**config.mk**
```make
export PLATFORM = asap7
export DESIGN_NAME = hex_scan_display
export DESIGN_NICKNAME = d
export VERILOG_FILES = /design/src/rtl/hex_scan_display_pkg.sv /design/src/rtl/hex_7seg_decoder.sv /design/src/rtl/hex_scan_display.sv
export SDC_FILE = /design/constraint.sdc
export NUM_CORES = 1
export LEC_CHECK = 0
export BUFFER_PORTS_ARGS = -buffer_cell BUFx3_ASAP7_75t_R
export CAP_MARGIN = 30
export CORE_MARGIN = 1
export CORE_UTILIZATION = 56
export CORNER = TC
export CTS_CLUSTER_SIZE = 12
export DETAILED_ROUTE_END_ITERATION = 8
export GPL_TIMING_DRIVEN = 0
export PLACE_DENSITY = 0.77
export SKIP_LAST_GASP = 1
export SYNTH_ARGS = -nofsm -noshare
export SYNTH_HDL_FRONTEND = slang
export SYNTH_HIERARCHICAL = 1
export SYNTH_MINIMUM_KEEP_SIZE = 0
export SYNTH_SLANG_ARGS = --single-unit
```
**constraint.sdc**
```tcl
# times in ps, capacitances in fF
create_clock -name CLOCK_50 -period 590 [get_ports CLOCK_50]
set_input_delay 88.5 -clock CLOCK_50 [delete_from_list [all_inputs] [get_ports CLOCK_50]]
set_output_delay 88.5 -clock CLOCK_50 [all_outputs]
set_load 5 [all_outputs]
```
**src/rtl/hex_scan_display_pkg.sv**
```systemverilog
// Shared types and the active-low hex segment table for the multiplexed hex display.
package hex_scan_display_pkg;

    typedef logic [6:0] seg_t;

    localparam seg_t SEG_BLANK = 7'h7F;

    // Index is the nibble value; bit 0 is segment a, a low bit lights the segment.
    localparam seg_t HEX_SEG [16] = '{
        7'h40, 7'h79, 7'h24, 7'h30, 7'h19, 7'h12, 7'h02, 7'h78,
        7'h00, 7'h10, 7'h08, 7'h03, 7'h46, 7'h21, 7'h06, 7'h0E
    };

endpackage

```
**src/rtl/hex_7seg_decoder.sv**
```systemverilog
// Stateless nibble to active-low seven-segment decode.
module hex_7seg_decoder
    import hex_scan_display_pkg::*;
(
    input  logic [3:0] nibble,
    output logic [6:0] seg
);

    assign seg = HEX_SEG[nibble];

endmodule

```
**src/rtl/hex_scan_display.sv**
```systemverilog
// Time-multiplexed hex display driver with frame-aligned value commit and
// optional leading-zero blanking.
module hex_scan_display
    import hex_scan_display_pkg::*;
#(
    parameter int NUM_DIGITS    = 4,
    parameter int SCAN_DIV      = 50000,
    parameter bit BLANK_DEFAULT = 1'b0
) (
    input  logic                    CLOCK_50,
    input  logic                    RESET_N,
    input  logic [4*NUM_DIGITS-1:0] VALUE,
    input  logic                    LOAD,
    input  logic                    BLANK_EN,
    output logic [6:0]              SEG,
    output logic [NUM_DIGITS-1:0]   DIG_EN,
    output logic                    COMMIT
);

    localparam int VAL_W = 4 * NUM_DIGITS;
    localparam int IDX_W = (NUM_DIGITS > 1) ? $clog2(NUM_DIGITS) : 1;
    localparam int CNT_W = $clog2(SCAN_DIV);
    localparam logic [CNT_W-1:0] CNT_LAST = CNT_W'(SCAN_DIV - 1);
    localparam logic [IDX_W-1:0] IDX_LAST = IDX_W'(NUM_DIGITS - 1);

    generate
        if (NUM_DIGITS < 1 || NUM_DIGITS > 8) begin : g_bad_digits
            $error("hex_scan_display: NUM_DIGITS must be in 1..8");
        end
        if (SCAN_DIV < 2) begin : g_bad_div
            $error("hex_scan_display: SCAN_DIV must be at least 2");
        end
    endgenerate

    logic [CNT_W-1:0] cnt;
    logic [IDX_W-1:0] idx;
    logic [VAL_W-1:0] disp_value;
    logic [VAL_W-1:0] shadow_value;
    logic             disp_blank;
    logic             shadow_blank;
    logic             pending;
    logic             slot_end;
    logic             frame_end;
    logic [3:0]       cur_nibble;
    logic             cur_lead;
    logic             seen_nz;
    logic             blank_cur;
    logic [6:0]       dec_seg;

    assign slot_end  = (cnt == CNT_LAST);
    assign frame_end = slot_end && (idx == IDX_LAST);

    // Walk from the most significant digit down: cur_lead says whether any
    // nibble at or above the scanned digit is nonzero.
    always_comb begin
        // NOTE: every combinational output gets a default first so no path
        // through the loop leaves it unassigned and infers a latch.
        cur_nibble = 4'h0;
        cur_lead   = 1'b0;
        seen_nz    = 1'b0;
        for (int k = NUM_DIGITS - 1; k >= 0; k--) begin
            seen_nz = seen_nz | (disp_value[4*k +: 4] != 4'h0);
            if (idx == IDX_W'(k)) begin
                cur_nibble = disp_value[4*k +: 4];
                cur_lead   = seen_nz;
            end
        end
    end

    assign blank_cur = disp_blank && (idx != '0) && !cur_lead;

    hex_7seg_decoder u_decoder (
        .nibble (cur_nibble),
        .seg    (dec_seg)
    );

    // NOTE: all sequential state uses non-blocking assignments so every
    // register samples pre-edge values regardless of statement order.
    always_ff @(posedge CLOCK_50) begin
        if (!RESET_N) begin
            cnt          <= '0;
            idx          <= '0;
            disp_value   <= '0;
            shadow_value <= '0;
            disp_blank   <= BLANK_DEFAULT;
            shadow_blank <= BLANK_DEFAULT;
            pending      <= 1'b0;
            SEG          <= SEG_BLANK;
            DIG_EN       <= '1;
            COMMIT       <= 1'b0;
        end else begin
            if (slot_end) begin
                cnt <= '0;
                idx <= (idx == IDX_LAST) ? '0 : idx + 1'b1;
            end else begin
                cnt <= cnt + 1'b1;
            end

            // The display register only moves on a frame boundary, so a frame never tears.
            COMMIT <= 1'b0;
            if (frame_end && LOAD) begin
                disp_value <= VALUE;
                disp_blank <= BLANK_EN;
                pending    <= 1'b0;
                COMMIT     <= 1'b1;
            end else if (frame_end && pending) begin
                disp_value <= shadow_value;
                disp_blank <= shadow_blank;
                pending    <= 1'b0;
                COMMIT     <= 1'b1;
            end else if (LOAD) begin
                shadow_value <= VALUE;
                shadow_blank <= BLANK_EN;
                pending      <= 1'b1;
            end

            // First cycle of each slot keeps every digit dark to avoid ghosting.
            if (cnt == '0) begin
                DIG_EN <= '1;
                SEG    <= SEG_BLANK;
            end else begin
                DIG_EN <= ~(NUM_DIGITS'(1) << idx);
                SEG    <= blank_cur ? SEG_BLANK : dec_seg;
            end
        end
    end

endmodule

```
### Word level (Yosys, flattened, before mapping)

Memories as Yosys holds them, arrays and structs flattened. A register that Yosys moved wholly into a read port is not among the register bits.
Index checks and enable logic that the tools add are counted.

* eq/ne operators: 4
* muxes and demuxes: 15
* shift-type cells: 1
* bitwise gates (word level): 8
* reduce and logical (&&, ||, !) cells: 19
* add/sub/neg operators: 2

Operator list (count)
* two-way mux 16 bit: 2
* adder 16 x 1 -> 16 bit (second input constant): 1
* equality test 16 bit (second input constant): 1
* logical NOT 16 bit: 1
* two-way mux 4 bit: 4
* nonzero test 4 bit: 4
* two-way mux 1 bit: 8
* OR reduction 3 bit: 2
* logical AND 1 bit: 5
* NOT 4 -> 5 bit: 1
* equality test 2 bit (second input constant): 2
* NOT 4 bit: 1
* nonzero test 2 bit: 2
* OR reduction 2 bit: 2
* left shift 1 x 2 -> 4 bit (first input constant): 1
* NOT 1 bit: 3
* bitwise OR 1 bit: 3
* AND reduction 3 bit: 1
* adder 2 x 1 -> 2 bit (second input constant): 1
* equality test 2 x 1 -> 1 bit (second input constant): 1
* logical NOT 2 bit: 1
* two-way mux 2 bit: 1
* logical NOT 1 bit: 1

* register bits after elaboration: 58
* input port bits: 20
* logic and storage cells: 59
* memory bits (read-only): 112
* output and inout port bits: 12
* memories kept: 1

Memory list
* (name not given): depth 16, width 7, read ports 1, clocked after memory_dff 1, write ports 0, line hex_7seg_decoder.sv:9 `assign seg = HEX_SEG[nibble];`

### Depth between registers and ports, before layout

Gate-level depths: netlist of run 1.

* word-level depth: 8
* depth in mapped cells: 10

### Cells and area by module

Netlist of run 1, hierarchy kept.

By module, submodules not included
* hex_scan_display: seq. area each 18.954 um^2, cells each 357, area an instance 45.183 um^2, instances 1
* hex_7seg_decoder: seq. area each 0.000 um^2, cells each 35, area an instance 3.587 um^2, instances 1

### Worst setup path before layout of run 1

OpenSTA, ideal clock, no wires.

* path kind: register to register
* from: reg idx[0]
* to: reg SEG[5]
* data arrival time: 307.7 ps
* path slack: 264.4 ps
* cell stages (with the launch flop): 11
* required time: 572.1 ps
* path buffers: 3
* path through: DFFHQNx1 -> BUFx2 -> BUFx2 -> OA211x2 -> AO21x1 -> BUFx3 -> INVx1 -> AND2x2 -> AND3x1 -> AO21x2 -> OR3x1

* elaborated cells on any way between the ends: 18
* those cells by class: eq/ne: 3; mux: 8; bitwise: 1; reduce/logical: 6

RTL lines
* from (decl): line hex_scan_display.sv:36 `logic [IDX_W-1:0] idx;`
* from (signal assigned): line hex_scan_display.sv:94 `idx <= (idx == IDX_LAST) ? '0 : idx + 1'b1;`
* equality test 2 bit: line hex_scan_display.sv:63 `if (idx == IDX_W'(k)) begin`
* two-way mux 4 bit (3 in series): line hex_scan_display.sv:63
* two-way mux 4 bit (*): line hex_scan_display.sv:63
* named net cur_nibble[1]: line hex_scan_display.sv:44 `logic [3:0] cur_nibble;`
* NOT 4 -> 5 bit (implied by the code) (*): line hex_7seg_decoder.sv:9
* to (decl): line hex_scan_display.sv:15 `output logic [6:0] SEG,`

Mark *: on every way through the listed nets, which the timed path passes. The rest lies on a longest branch.
A chain may end at the register's enable or synchronous reset.

### Worst setup path in the final report of run 1

* from: reg idx[0]
* to: reg SEG[6]

Same word-level chain as after synthesis.

==> reports/metrics.csv, run 1 <==
stage,metric,value,unit
run_status,status,"finished, final reports clean",
clock_tree,ctsResizeCount,0,
min_path,hold_end,pending$_SDFFE_PP0P_,
setup_path,r2r_setup_slack,239,ps
floorplanning,fp.dieH,11.3,µm
logic_synthesis,synth-warning-count,33,
layout,fin_nets,454,
logic_synthesis,ys_ff_latch,65,
route,via_per_inst,7.21,
place,dp.cells,491,
setup_path,slowest_stage,DFFHQNx1,
setup_path,crit_buf_inv,4,
layout,nFillCells,465,
logic_synthesis,synth.most_common_cell,DFFHQNx1,
clock_tree,cts.sinks,65,
logic_synthesis,yosysTopAreaCellShare,38.9,%
grt,grt_max_degree,12,
grt,grt_pass1_wl,1490,µm
layout,stdcell_count,507,
setup_path,crit_type,reg -> reg,
timing,period_needed,351,ps
setup_path,path_cells,BUFx2 > BUFx2 > OA211x2 > AO21x1 > BUFx6f > INVx4 > AND3x1 > OR2x2 > AO21x1 > OR3x1,
setup_path,cp_top_family,buffers and inverters,
clock_tree,clockBufferDepth,2,
logic_synthesis,syn_nets,412,
logic_synthesis,yosysSeqAreaShare,38.9,%
floorplanning,core,85.3,µm²
power_and_ir_drop,peakVddDrop,1.54,mV
route,wirelength,922,µm
clock_tree,cts_tree,done,
power_and_ir_drop,powerDensity,4810,nW/µm²
setup_path,r2r-end,SEG[6]$_SDFF_PP1_,
timing,holdWs,45.5,ps
clock_tree,cts_hold_buf,0,
logic_synthesis,yosys-top-cells-count,"65 x DFFHQNx1, 52 x INVx1, 48 x AO21x1",
timing,finalSetupViolCount,0,
clock_tree,numCtsBuffers,9,
power_and_ir_drop,p_leak,0.0546,µW
floorplanning,die_x,11.3,µm
route,vias,3656,
clock_tree,clk_latency,64,ps
place,port_buffers,31,
route,route.detailed.wl_per_inst,1.82,µm
logic_synthesis,yosysUniqueCellTypes,37,
logic_synthesis,ys.flop_type,DFFHQNx1,
floorplanning,dieArea,128,µm²
setup_path,crit_arrival,402,ps
layout,area_growth,13.5,%
logic_synthesis,synth_top_cell_by_area,DFFHQNx1,
grt,grtUsageTotal,9.08,%
timing,finalSetupTns,0,ps
min_path,hold-path-cell-count,2,
place,hpwlAfterDp,689,µm
timing,rsz0062_at_grt,no,
min_path,hold_class,in -> reg,
setup_path,cp_max_fo,10,
setup_path,required,641,ps
timing,worstMarginPinSlew,59.3,ps
logic_synthesis,async_reset_ff_share,0,%
clock_tree,clk_pin_slew_worst_paths,35,ps
place,place.gp.congestion,0.574,
logic_synthesis,synthTopCellsByArea,"DFFHQNx1 39%, AO21x1 8.6%, OA211x2 6.0%, INVx1 4.7%, OR5x1 4.5%",
route,dr.first_iter.drc_count,77,
floorplanning,initial_core_util,57.2,%
timing,skew,6.61,ps
layout,n_antenna_cell,0,
timing,drv_slew,0,
floorplanning,ios,32,
route,ant_nets,0,
job,drv_cap,0,
setup_path,r2r_start,idx[0]$_SDFFE_PN0P_,
grt,overflow,0,
setup_path,cpPeakStageDelay,69,ps
floorplanning,rows,34,
logic_synthesis,syn_area,48.8,µm²
timing,hold_violations,0,
layout,drive_gt1_share,36.2,%
grt,first_global_vias,3325,
setup_path,end_kind,register,
timing,setup_ws,239,ps
clock_tree,h-tree-depth,3,
route,drc,0,
timing,min_period_over_period,59.5,%
route,first_pass_iters,4,
timing,relSlewSlack,81.5,%
timing,fmax,2850,MHz
logic_synthesis,synthCells,392,
setup_path,worst_r2r_path_depth,10,
clock_tree,post-cts-setup-buffers,0,
place,place_ws,242,ps
min_path,hold_start,LOAD,
logic_synthesis,synth_area_per_cell,0.124,µm²
clock_tree,cts_root_buf,BUFx2,
setup_path,startpoint_type,register,
[power breakdown]
group	internal [µW]	leakage (µW)	switching, µW
Sequential	134	0.0144	1.94
Combinational	14.9	0.0378	12.8
Clock	53.6	0.00237	48.5
Total	203	0.0546	63.3
[flip-flops by register name, summed over array words and instances (netlist names)]
signal / cells
cnt: 16
shadow_blank: 1
DIG_EN: 4
disp_value: 16
pending: 1
SEG: 7
disp_blank: 1
shadow_value: 16
idx: 2
COMMIT: 1
[cell type report]
| type | count | area [µm²] | area share, % |
|---|---|---|---|
| Buffer | 33 | 3.05 | 5.51 |
| Clock buffer | 14 | 1.74 | 3.13 |
| Clock inverter | 2 | 0.146 | 0.263 |
| Inverter | 55 | 2.52 | 4.56 |
| Multi-Input combinational cell | 239 | 24.2 | 43.8 |
| Sequential cell | 65 | 19.0 | 34.2 |
| Tap cell | 68 | 1.98 | 3.58 |
| Timing Repair Buffer | 31 | 2.71 | 4.90 |
[logic make-up after synthesis]
group                    count (synthesis)  share of synthesized area, %
flip-flops                              65                          38.9
AND/OR/NAND/NOR                        124                          24.3
AO/OA/AOI/OAI                          111                          24.2
buffers and inverters                   88                          11.4
XOR/XNOR                                 3                         0.987
adder cells (fa/ha/maj)                  1                         0.299
[per-stage QoR]
stage / total power (µW) / instance area (µm²) / utilization (%)
floorplan: 162 / 48.8 / -
global placement: 169 / 53.5 / 62.7
detailed placement: 169 / 53.5 / 62.7
CTS: 266 / 55.3 / 64.9
global route: 271 / 55.3 / 64.9
finish: 266 / 55.3 / 64.9
[worst max-delay path by stage]
stage                                   start                end  cells past startpoint
after global routing      idx[0]$_SDFFE_PN0P_  SEG[5]$_SDFF_PP1_                     10
after detailed placement  idx[0]$_SDFFE_PN0P_  SEG[5]$_SDFF_PP1_                     10
after CTS                 idx[0]$_SDFFE_PN0P_  SEG[5]$_SDFF_PP1_                     10
after global placement    idx[0]$_SDFFE_PN0P_  SEG[5]$_SDFF_PP1_                     10
final                     idx[0]$_SDFFE_PN0P_  SEG[6]$_SDFF_PP1_                     10
after floorplan           idx[0]$_SDFFE_PN0P_  SEG[5]$_SDFF_PP1_                     10
[routing by layer]
metal	wire (µm)	global-route usage (%)
M2	347	19.2
M5	27	3.16
M3	466	19.4
M4	81	2.31
M7	0	0
M6	0	0
[layout by cell type, fill, tap and decap left out, types with 4 or more instances in the layout]
master    synthesis  layout
DFFHQNx1         65      65
INVx1            52      52
AO21x1           48      48
BUFx3             8      39
BUFx2            17      26
OA211x2          25      25
OR2x2            22      22
OR3x1            20      20
AND3x1           19      19
OR5x1            19      19
AO32x1           18      18
NAND2x1          13      13
NOR2x1            8       8
AND2x2            7       7
OAI21x1           6       6
BUFx6f            6       6
OA21x2            5       5
AND4x1            4       4
BUFx4f            2       4
No activity file was read; power rests on OpenSTA's default activity.
==> run 2: changes to the inputs <==
- clock period: 590 -> 340 ps (I/O delays scaled with it)
==> reports/metrics.csv, run 2 (synthesis results as in run 1) <==
stage,metric,value,unit,change
run_status,status,"finished, final reports clean",,
place,hpwlAfterDp,689,µm,unchanged
setup_path,cp_max_fo,10,,unchanged
grt,first_global_vias,3325,,unchanged
route,ant_nets,0,,unchanged
route,route.detailed.wl_per_inst,1.81,µm,-0.41%
layout,top_regs,"cnt: 16 flops, disp_value: 16 flops, shadow_value: 16 flops",,
setup_path,r2r_start,idx[0]$_SDFFE_PN0P_,,
min_path,hold_class,in -> reg,,
layout,area_growth,13.7,%,
setup_path,startpoint_type,register,,
grt,grtUsageTotal,9.08,%,unchanged
timing,holdWs,7.74,ps,-37.8 ps
place,dpl-instance-area,53.5,µm²,unchanged
setup_path,path_cells,BUFx3 > BUFx2 > OA211x2 > AO21x1 > BUFx3 > INVx1 > AND2x2 > AND3x1 > AO21x2 > OR3x1,,
setup_path,worst_r2r_path_depth,10,,unchanged
place,place_ws,-8.49,ps,-250 ps
route,wl_m4,87,µm,+7.4%
floorplanning,core,85.3,µm²,unchanged
clock_tree,cts_tree,done,,
timing,relSlewSlack,81.4,%,about the same
layout,nFillCells,466,,+0.22%
setup_path,cpPeakStageDelay,60,ps,-9 ps
route,via_per_inst,7.20,,-0.11%
setup_path,r2r-end,SEG[5]$_SDFF_PP1_,,
route,first_pass_iters,4,,unchanged
timing,skew,6.58,ps,-0.0324 ps
power_and_ir_drop,p_leak,0.0549,µW,+0.51%
layout,fin_area,55.4,µm²,+0.18%
timing,fmax,3050,MHz,+7.2%
place,port_buffers,31,,unchanged
floorplanning,dieArea,128,µm²,unchanged
timing,hold_violations,0,,unchanged
setup_path,crit_arrival,381,ps,-21 ps
floorplanning,die_x,11.3,µm,unchanged
floorplanning,ios,32,,unchanged
route,dr.first_iter.drc_count,93,,+21%
layout,fin_nets,455,,+0.22%
setup_path,r2r_setup_slack,12,ps,-226 ps
timing,drv_slew,0,,unchanged
min_path,hold-path-cell-count,2,,unchanged
clock_tree,cts_root_buf,BUFx2,,
route,m2_length,338,µm,-2.6%
setup_path,required,393,ps,-248 ps
place,dp.cells,491,,unchanged
layout,n_antenna_cell,0,,unchanged
layout,drive_gt1_share,36.4,%,+0.14 points
power_and_ir_drop,powerDensity,8320,nW/µm²,+73%
timing,min_period_over_period,96.4,%,+37 points
route,dr_wl_m3,466,µm,unchanged
clock_tree,clockBufferDepth,2,,unchanged
timing,rsz0062_at_grt,no,,
route,wirelength,920,µm,-0.22%
route,vias,3659,,+0.082%
setup_path,crit_type,reg -> reg,,
clock_tree,cts.sinks,65,,unchanged
floorplanning,fp.dieH,11.3,µm,unchanged
min_path,hold_start,LOAD,,
grt,grt_pass1_wl,1490,µm,about the same
job,drv_cap,0,,unchanged
place,place.gp.congestion,0.574,,unchanged
clock_tree,clk_latency,65,ps,about the same
timing,finalSetupViolCount,0,,unchanged
clock_tree,h-tree-depth,3,,unchanged
layout,mostFrequentLayoutCells,"65 x DFFHQNx1, 52 x INVx1, 48 x AO21x1",,
grt,overflow,0,,unchanged
min_path,hold_end,pending$_SDFFE_PP0P_,,
floorplanning,rows,34,,unchanged
setup_path,slowest_stage,DFFHQNx1,,
layout,stdcell_count,508,,+0.20%
grt,grt_max_degree,12,,unchanged
layout,fin_util,65.0,%,+0.12 points
route,drc,0,,unchanged
power_and_ir_drop,peakVddDrop,2.67,mV,+74%
setup_path,end_kind,register,,
layout,final_common_cell,DFFHQNx1,,
timing,worstMarginPinSlew,59.4,ps,+0.0621 ps
clock_tree,numCtsBuffers,9,,unchanged
timing,period_needed,328,ps,-23.6 ps
floorplanning,initial_core_util,57.2,%,unchanged
setup_path,crit_top_cell,BUFx3,,
clock_tree,clk_pin_slew_worst_paths,35,ps,about the same
timing,setup_ws,12.4,ps,-226 ps
[run 2: cell count changes in the layout (fill, tap and decap cells not counted)]
cell	change
BUFx2	-1
BUFx3	+2
[run 2: worst max path at each step]
stage / slack [ps] / cells past startpoint / start / to
2_1_floorplan: 14 / 10 / idx[0]$_SDFFE_PN0P_ / SEG[5]$_SDFF_PP1_
3_3_place_gp: -3 / 10 / idx[0]$_SDFFE_PN0P_ / SEG[5]$_SDFF_PP1_
3_5_place_dp: -8 / 10 / idx[0]$_SDFFE_PN0P_ / SEG[5]$_SDFF_PP1_
4_1_cts: 13 / 10 / idx[0]$_SDFFE_PN0P_ / SEG[5]$_SDFF_PP1_
5_1_grt: 4 / 10 / idx[0]$_SDFFE_PN0P_ / SEG[5]$_SDFF_PP1_
6_report: 12 / 10 / idx[0]$_SDFFE_PN0P_ / SEG[5]$_SDFF_PP1_
[run 2: routing by layer]
metal,GRT usage (%),up-vias,share of wire [%]
M6,0,0,0
M4,2.31,31,9.5
M1,-,1483,-
M5,3.16,0,2.9
M7,0,-,0
M3,19.4,208,51
M2,19.1,1937,37
[run 2: worst max-delay path, delay by kind of cell, from the launching register on]
kind / cells / cell delay, ps
buf+inv: 4 / 114
compound gates: 3 / 77
simple gates: 3 / 64
flops: 1 / 60
[run 2: what timing repair did]
item	CTS	global route
hold endpoints to repair	0	0
hold buffers	0	0
gates resized for setup	1	0
endpoints found under the setup margin	5	0
setup buffers	1	0
[run 2: layout make-up]
type | count | area (µm²) | area share (%)
plain buffers | 33 | 3.06 | 5.52
clock buffers | 14 | 1.74 | 3.13
clock inverters | 2 | 0.146 | 0.263
inverters | 55 | 2.52 | 4.55
multi-input cells | 239 | 24.2 | 43.7
flip-flops and latches | 65 | 19.0 | 34.2
well taps | 68 | 1.98 | 3.58
repair buffers | 32 | 2.80 | 5.05
[run 2: stage by stage]
step	power [µW]	TNS, ps
CTS	462	0
finish	461	0
floorplan	280	0
global route	471	0
detailed placement	294	-13.6
global placement	294	-4.22
[run 2: power by group]
group	leakage [µW]	internal, µW	total [µW]	switching, µW
registers	0.0144	233	236	3.36
clock network	0.00237	93.0	177	84.1
logic	0.0381	25.9	48.1	22.2
total	0.0549	352	461	110
==> run 3: changes to the inputs <==
- ABC_AREA: default -> 1
==> reports/metrics.csv, run 3 <==
stage,metric,value,unit,change
run_status,status,"finished, final reports clean",,
min_path,hold_start,VALUE[10],,
setup_path,worst_r2r_path_depth,11,,+1
setup_path,cp_max_fo,8,,-2
timing,fmax,3120,MHz,+2.3%
layout,n_antenna_cell,0,,unchanged
route,vias,3480,,-4.9%
layout,drive_gt1_share,31.4,%,-5.0 points
logic_synthesis,async_reset_ff_share,0,%,unchanged
logic_synthesis,yosysTopAreaCellShare,33.2,%,-5.6 points
floorplanning,rows,37,,+8.8%
power_and_ir_drop,powerDensity,6710,nW/µm²,-19%
logic_synthesis,synth-warning-count,33,,unchanged
layout,final_common_cell,INVx1,,
timing,worstMarginPinSlew,107,ps,+47.2 ps
setup_path,cpPeakStageDelay,53,ps,-6 ps
grt,m3_usage,15.8,%,-3.6 points
logic_synthesis,syn_area,57.1,µm²,+17%
setup_path,crit_top_cell,INVx1,,
clock_tree,h-tree-depth,3,,unchanged
timing,hold_violations,0,,unchanged
timing,rsz0062_at_grt,no,,
floorplanning,core,100,µm²,+18%
route,drc,0,,unchanged
layout,area_growth,13.0,%,
floorplanning,dieArea,146,µm²,+14%
setup_path,r2r_setup_slack,20,ps,+7 ps
route,via_per_inst,6.06,,-16%
setup_path,startpoint_type,register,,
layout,top_regs,"cnt: 16 flops, disp_value: 16 flops, shadow_value: 16 flops",,
setup_path,slowest_stage,DFFHQNx1,,
setup_path,path_cells,BUFx3 > INVx1 > NOR2x1 > AO22x1 > AO221x1 > BUFx12f > XOR2x2 > NAND2x1 > NAND2x2 > INVx1 > NAND3x1,,
clock_tree,cts_root_buf,BUFx2,,
route,dr.first_iter.drc_count,95,,+2.2%
clock_tree,clockBufferDepth,2,,unchanged
min_path,hold_end,shadow_value[10]$_SDFFE_PN0P_,,
place,port_buffers,30,,-3.2%
setup_path,r2r-end,SEG[0]$_SDFF_PP1_,,
setup_path,required,386,ps,-7 ps
floorplanning,initial_core_util,56.9,%,-0.33 points
route,ant_nets,0,,unchanged
route,wirelength,864,µm,-6.1%
setup_path,crit_arrival,367,ps,-14 ps
layout,fin_nets,515,,+13%
place,place.gp.congestion,0.579,,+0.82%
power_and_ir_drop,p_leak,0.0612,µW,+11%
layout,mostFrequentLayoutCells,"73 x INVx1, 65 x DFFHQNx1, 58 x AOI21x1",,
setup_path,r2r_start,idx[0]$_SDFFE_PN0P_,,
clock_tree,cts.sinks,65,,unchanged
setup_path,crit_type,reg -> reg,,
layout,stdcell_count,574,,+13%
logic_synthesis,yosysSeqAreaShare,33.2,%,-5.6 points
grt,first_global_vias,3474,,+4.5%
floorplanning,ios,32,,unchanged
grt,busiest_layer,M2,,
logic_synthesis,synthTopCellsByArea,"DFFHQNx1 33%, AOI21x1 12%, INVx1 5.6%, OAI21x1 4.9%, NOR3x1 4.8%",,
timing,min_period_over_period,94.2,%,-2.1 points
grt,grt.m2_usage,17.2,%,-2.0 points
job,drv_cap,0,,unchanged
clock_tree,numCtsBuffers,9,,unchanged
timing,skew,6.04,ps,-0.543 ps
grt,grt_util_m4,2.08,%,-0.23 points
min_path,hold_class,in -> reg,,
floorplanning,die_x,12.1,µm,+6.7%
timing,relSlewSlack,66.7,%,-15 points
grt,overflow,0,,unchanged
power_and_ir_drop,peakVddDrop,2.64,mV,-1.0%
logic_synthesis,synth_top_cell_by_area,DFFHQNx1,,
grt,grtUsageTotal,7.78,%,-1.3 points
setup_path,end_kind,register,,
timing,period_needed,320,ps,-7.25 ps
logic_synthesis,yosysUniqueCellTypes,37,,unchanged
grt,grt_pass1_wl,1520,µm,+2.6%
place,dpl-instance-area,61.8,µm²,+16%
logic_synthesis,ys_ff_latch,65,,unchanged
logic_synthesis,ys.flop_type,DFFHQNx1,,
timing,finalSetupViolCount,0,,unchanged
setup_path,crit_buf_inv,4,,unchanged
timing,finalSetupTns,0,ps,unchanged
clock_tree,clk_latency,62,ps,-2 ps
place,hpwlAfterDp,689,µm,about the same
min_path,hold-path-cell-count,2,,unchanged
logic_synthesis,synthCells,438,,+12%
layout,fin_area,64.5,µm²,+16%
route,first_pass_iters,2,,-2
route,route.detailed.wl_per_inst,1.51,µm,-17%
grt,grt_max_degree,11,,-1
clock_tree,clk_pin_slew_worst_paths,32,ps,-2 ps
logic_synthesis,syn_nets,458,,+11%
logic_synthesis,yosys-top-cells-count,"73 x INVx1, 65 x DFFHQNx1, 58 x AOI21x1",,
place,dp.cells,542,,+10%
setup_path,cp_top_family,buffers and inverters,,
logic_synthesis,synth.most_common_cell,INVx1,,
logic_synthesis,synth_area_per_cell,0.130,µm²,+4.7%
floorplanning,fp.dieH,12.1,µm,+6.7%
clock_tree,cts_tree,done,,
timing,drv_slew,0,,unchanged
run 3: cell types whose count changed in the layout (fill, tap and decap cells not counted), moves of 18 or more:
| cell | before | now |
|---|---|---|
| OAI21x1 | 6 | 24 |
| OA21x2 | 5 | 24 |
| OR2x2 | 22 | 1 |
| AO21x1 | 48 | 26 |
| INVx1 | 52 | 73 |
| AO32x1 | 18 | 0 |
| OR3x1 | 20 | 1 |
| OA211x2 | 25 | 0 |
| AOI21x1 | 1 | 58 |
| OR5x1 | 19 | 0 |
run 3: worst max path at each step:
stage | to | from | slack (ps) | cells past startpoint
3_5_place_dp | SEG[0]$_SDFF_PP1_ | idx[0]$_SDFFE_PN0P_ | 15 | 11
3_3_place_gp | SEG[0]$_SDFF_PP1_ | idx[0]$_SDFFE_PN0P_ | 18 | 11
6_report | SEG[0]$_SDFF_PP1_ | idx[0]$_SDFFE_PN0P_ | 20 | 11
4_1_cts | SEG[0]$_SDFF_PP1_ | idx[0]$_SDFFE_PN0P_ | 8 | 11
2_1_floorplan | SEG[0]$_SDFF_PP1_ | idx[0]$_SDFFE_PN0P_ | 30 | 11
5_1_grt | SEG[0]$_SDFF_PP1_ | idx[0]$_SDFFE_PN0P_ | 8 | 11
run 3: worst reg2reg max path: stages, from the launching register on:
cell and delay (ps):
DFFHQNx1 53, BUFx3 28, INVx1 24, NOR2x1 21, AO22x1 30, AO221x1 38, BUFx12f 25, XOR2x2 36
NAND2x1 12, NAND2x2 13, INVx1 10, NAND3x1 15
run 3: per-stage QoR:
step | setup slack (ps) | power (µW) | hold WS, ps | utilization, %
floorplan | 30.2 | 287 | 59.6 | -
global placement | 17.8 | 299 | 67.0 | 61.6
detailed placement | 15.2 | 300 | 67.9 | 61.6
CTS | 7.88 | 434 | 2.19 | 63.1
global route | 8.07 | 447 | 0.382 | 64.3
finish | 19.6 | 433 | 8.74 | 64.3
run 3: logic make-up after synthesis:
group	Yosys count	share of synthesized area [%]
buf+inv	106	12.5
xor+xnor	4	1.12
simple gates	121	25.5
flops	65	33.2
compound gates	142	27.7
run 3: final cells by class:
| type | instances | area, µm² |
|---|---|---|
| sequential | 65 | 19.0 |
| fill | 518 | 35.9 |
| timing repair buffer | 46 | 3.82 |
| clock inverter | 1 | 0.0729 |
| inverter | 80 | 3.76 |
| buffer | 26 | 3.38 |
| tap | 74 | 2.16 |
| clock buffer | 15 | 1.36 |
| multi-input combinational | 267 | 31.0 |
run 3: metal layers:
metal  routed length [µm]  vias to the layer above
M4                     40                       25
M3                    445                      103
M2                    350                     1811
M5                     28                        0
M6                      0                        0
M1                      -                     1541
M7                      0                        -
run 3: power by group:
part / switching, µW / total (µW) / internal (µW) / leakage [µW]
Combinational: 30.6 / 54.3 / 23.7 / 0.0452
Sequential: 5.65 / 238 / 232 / 0.0144
Clock: 79.2 / 141 / 61.4 / 0.00154
run 3: repair_timing:
action | in CTS | in global routing
setup buffers | 0 | 2
hold endpoints to repair | 0 | 14
hold buffers | 0 | 14
setup endpoints to repair | 0 | 2
resized for setup | 0 | 0
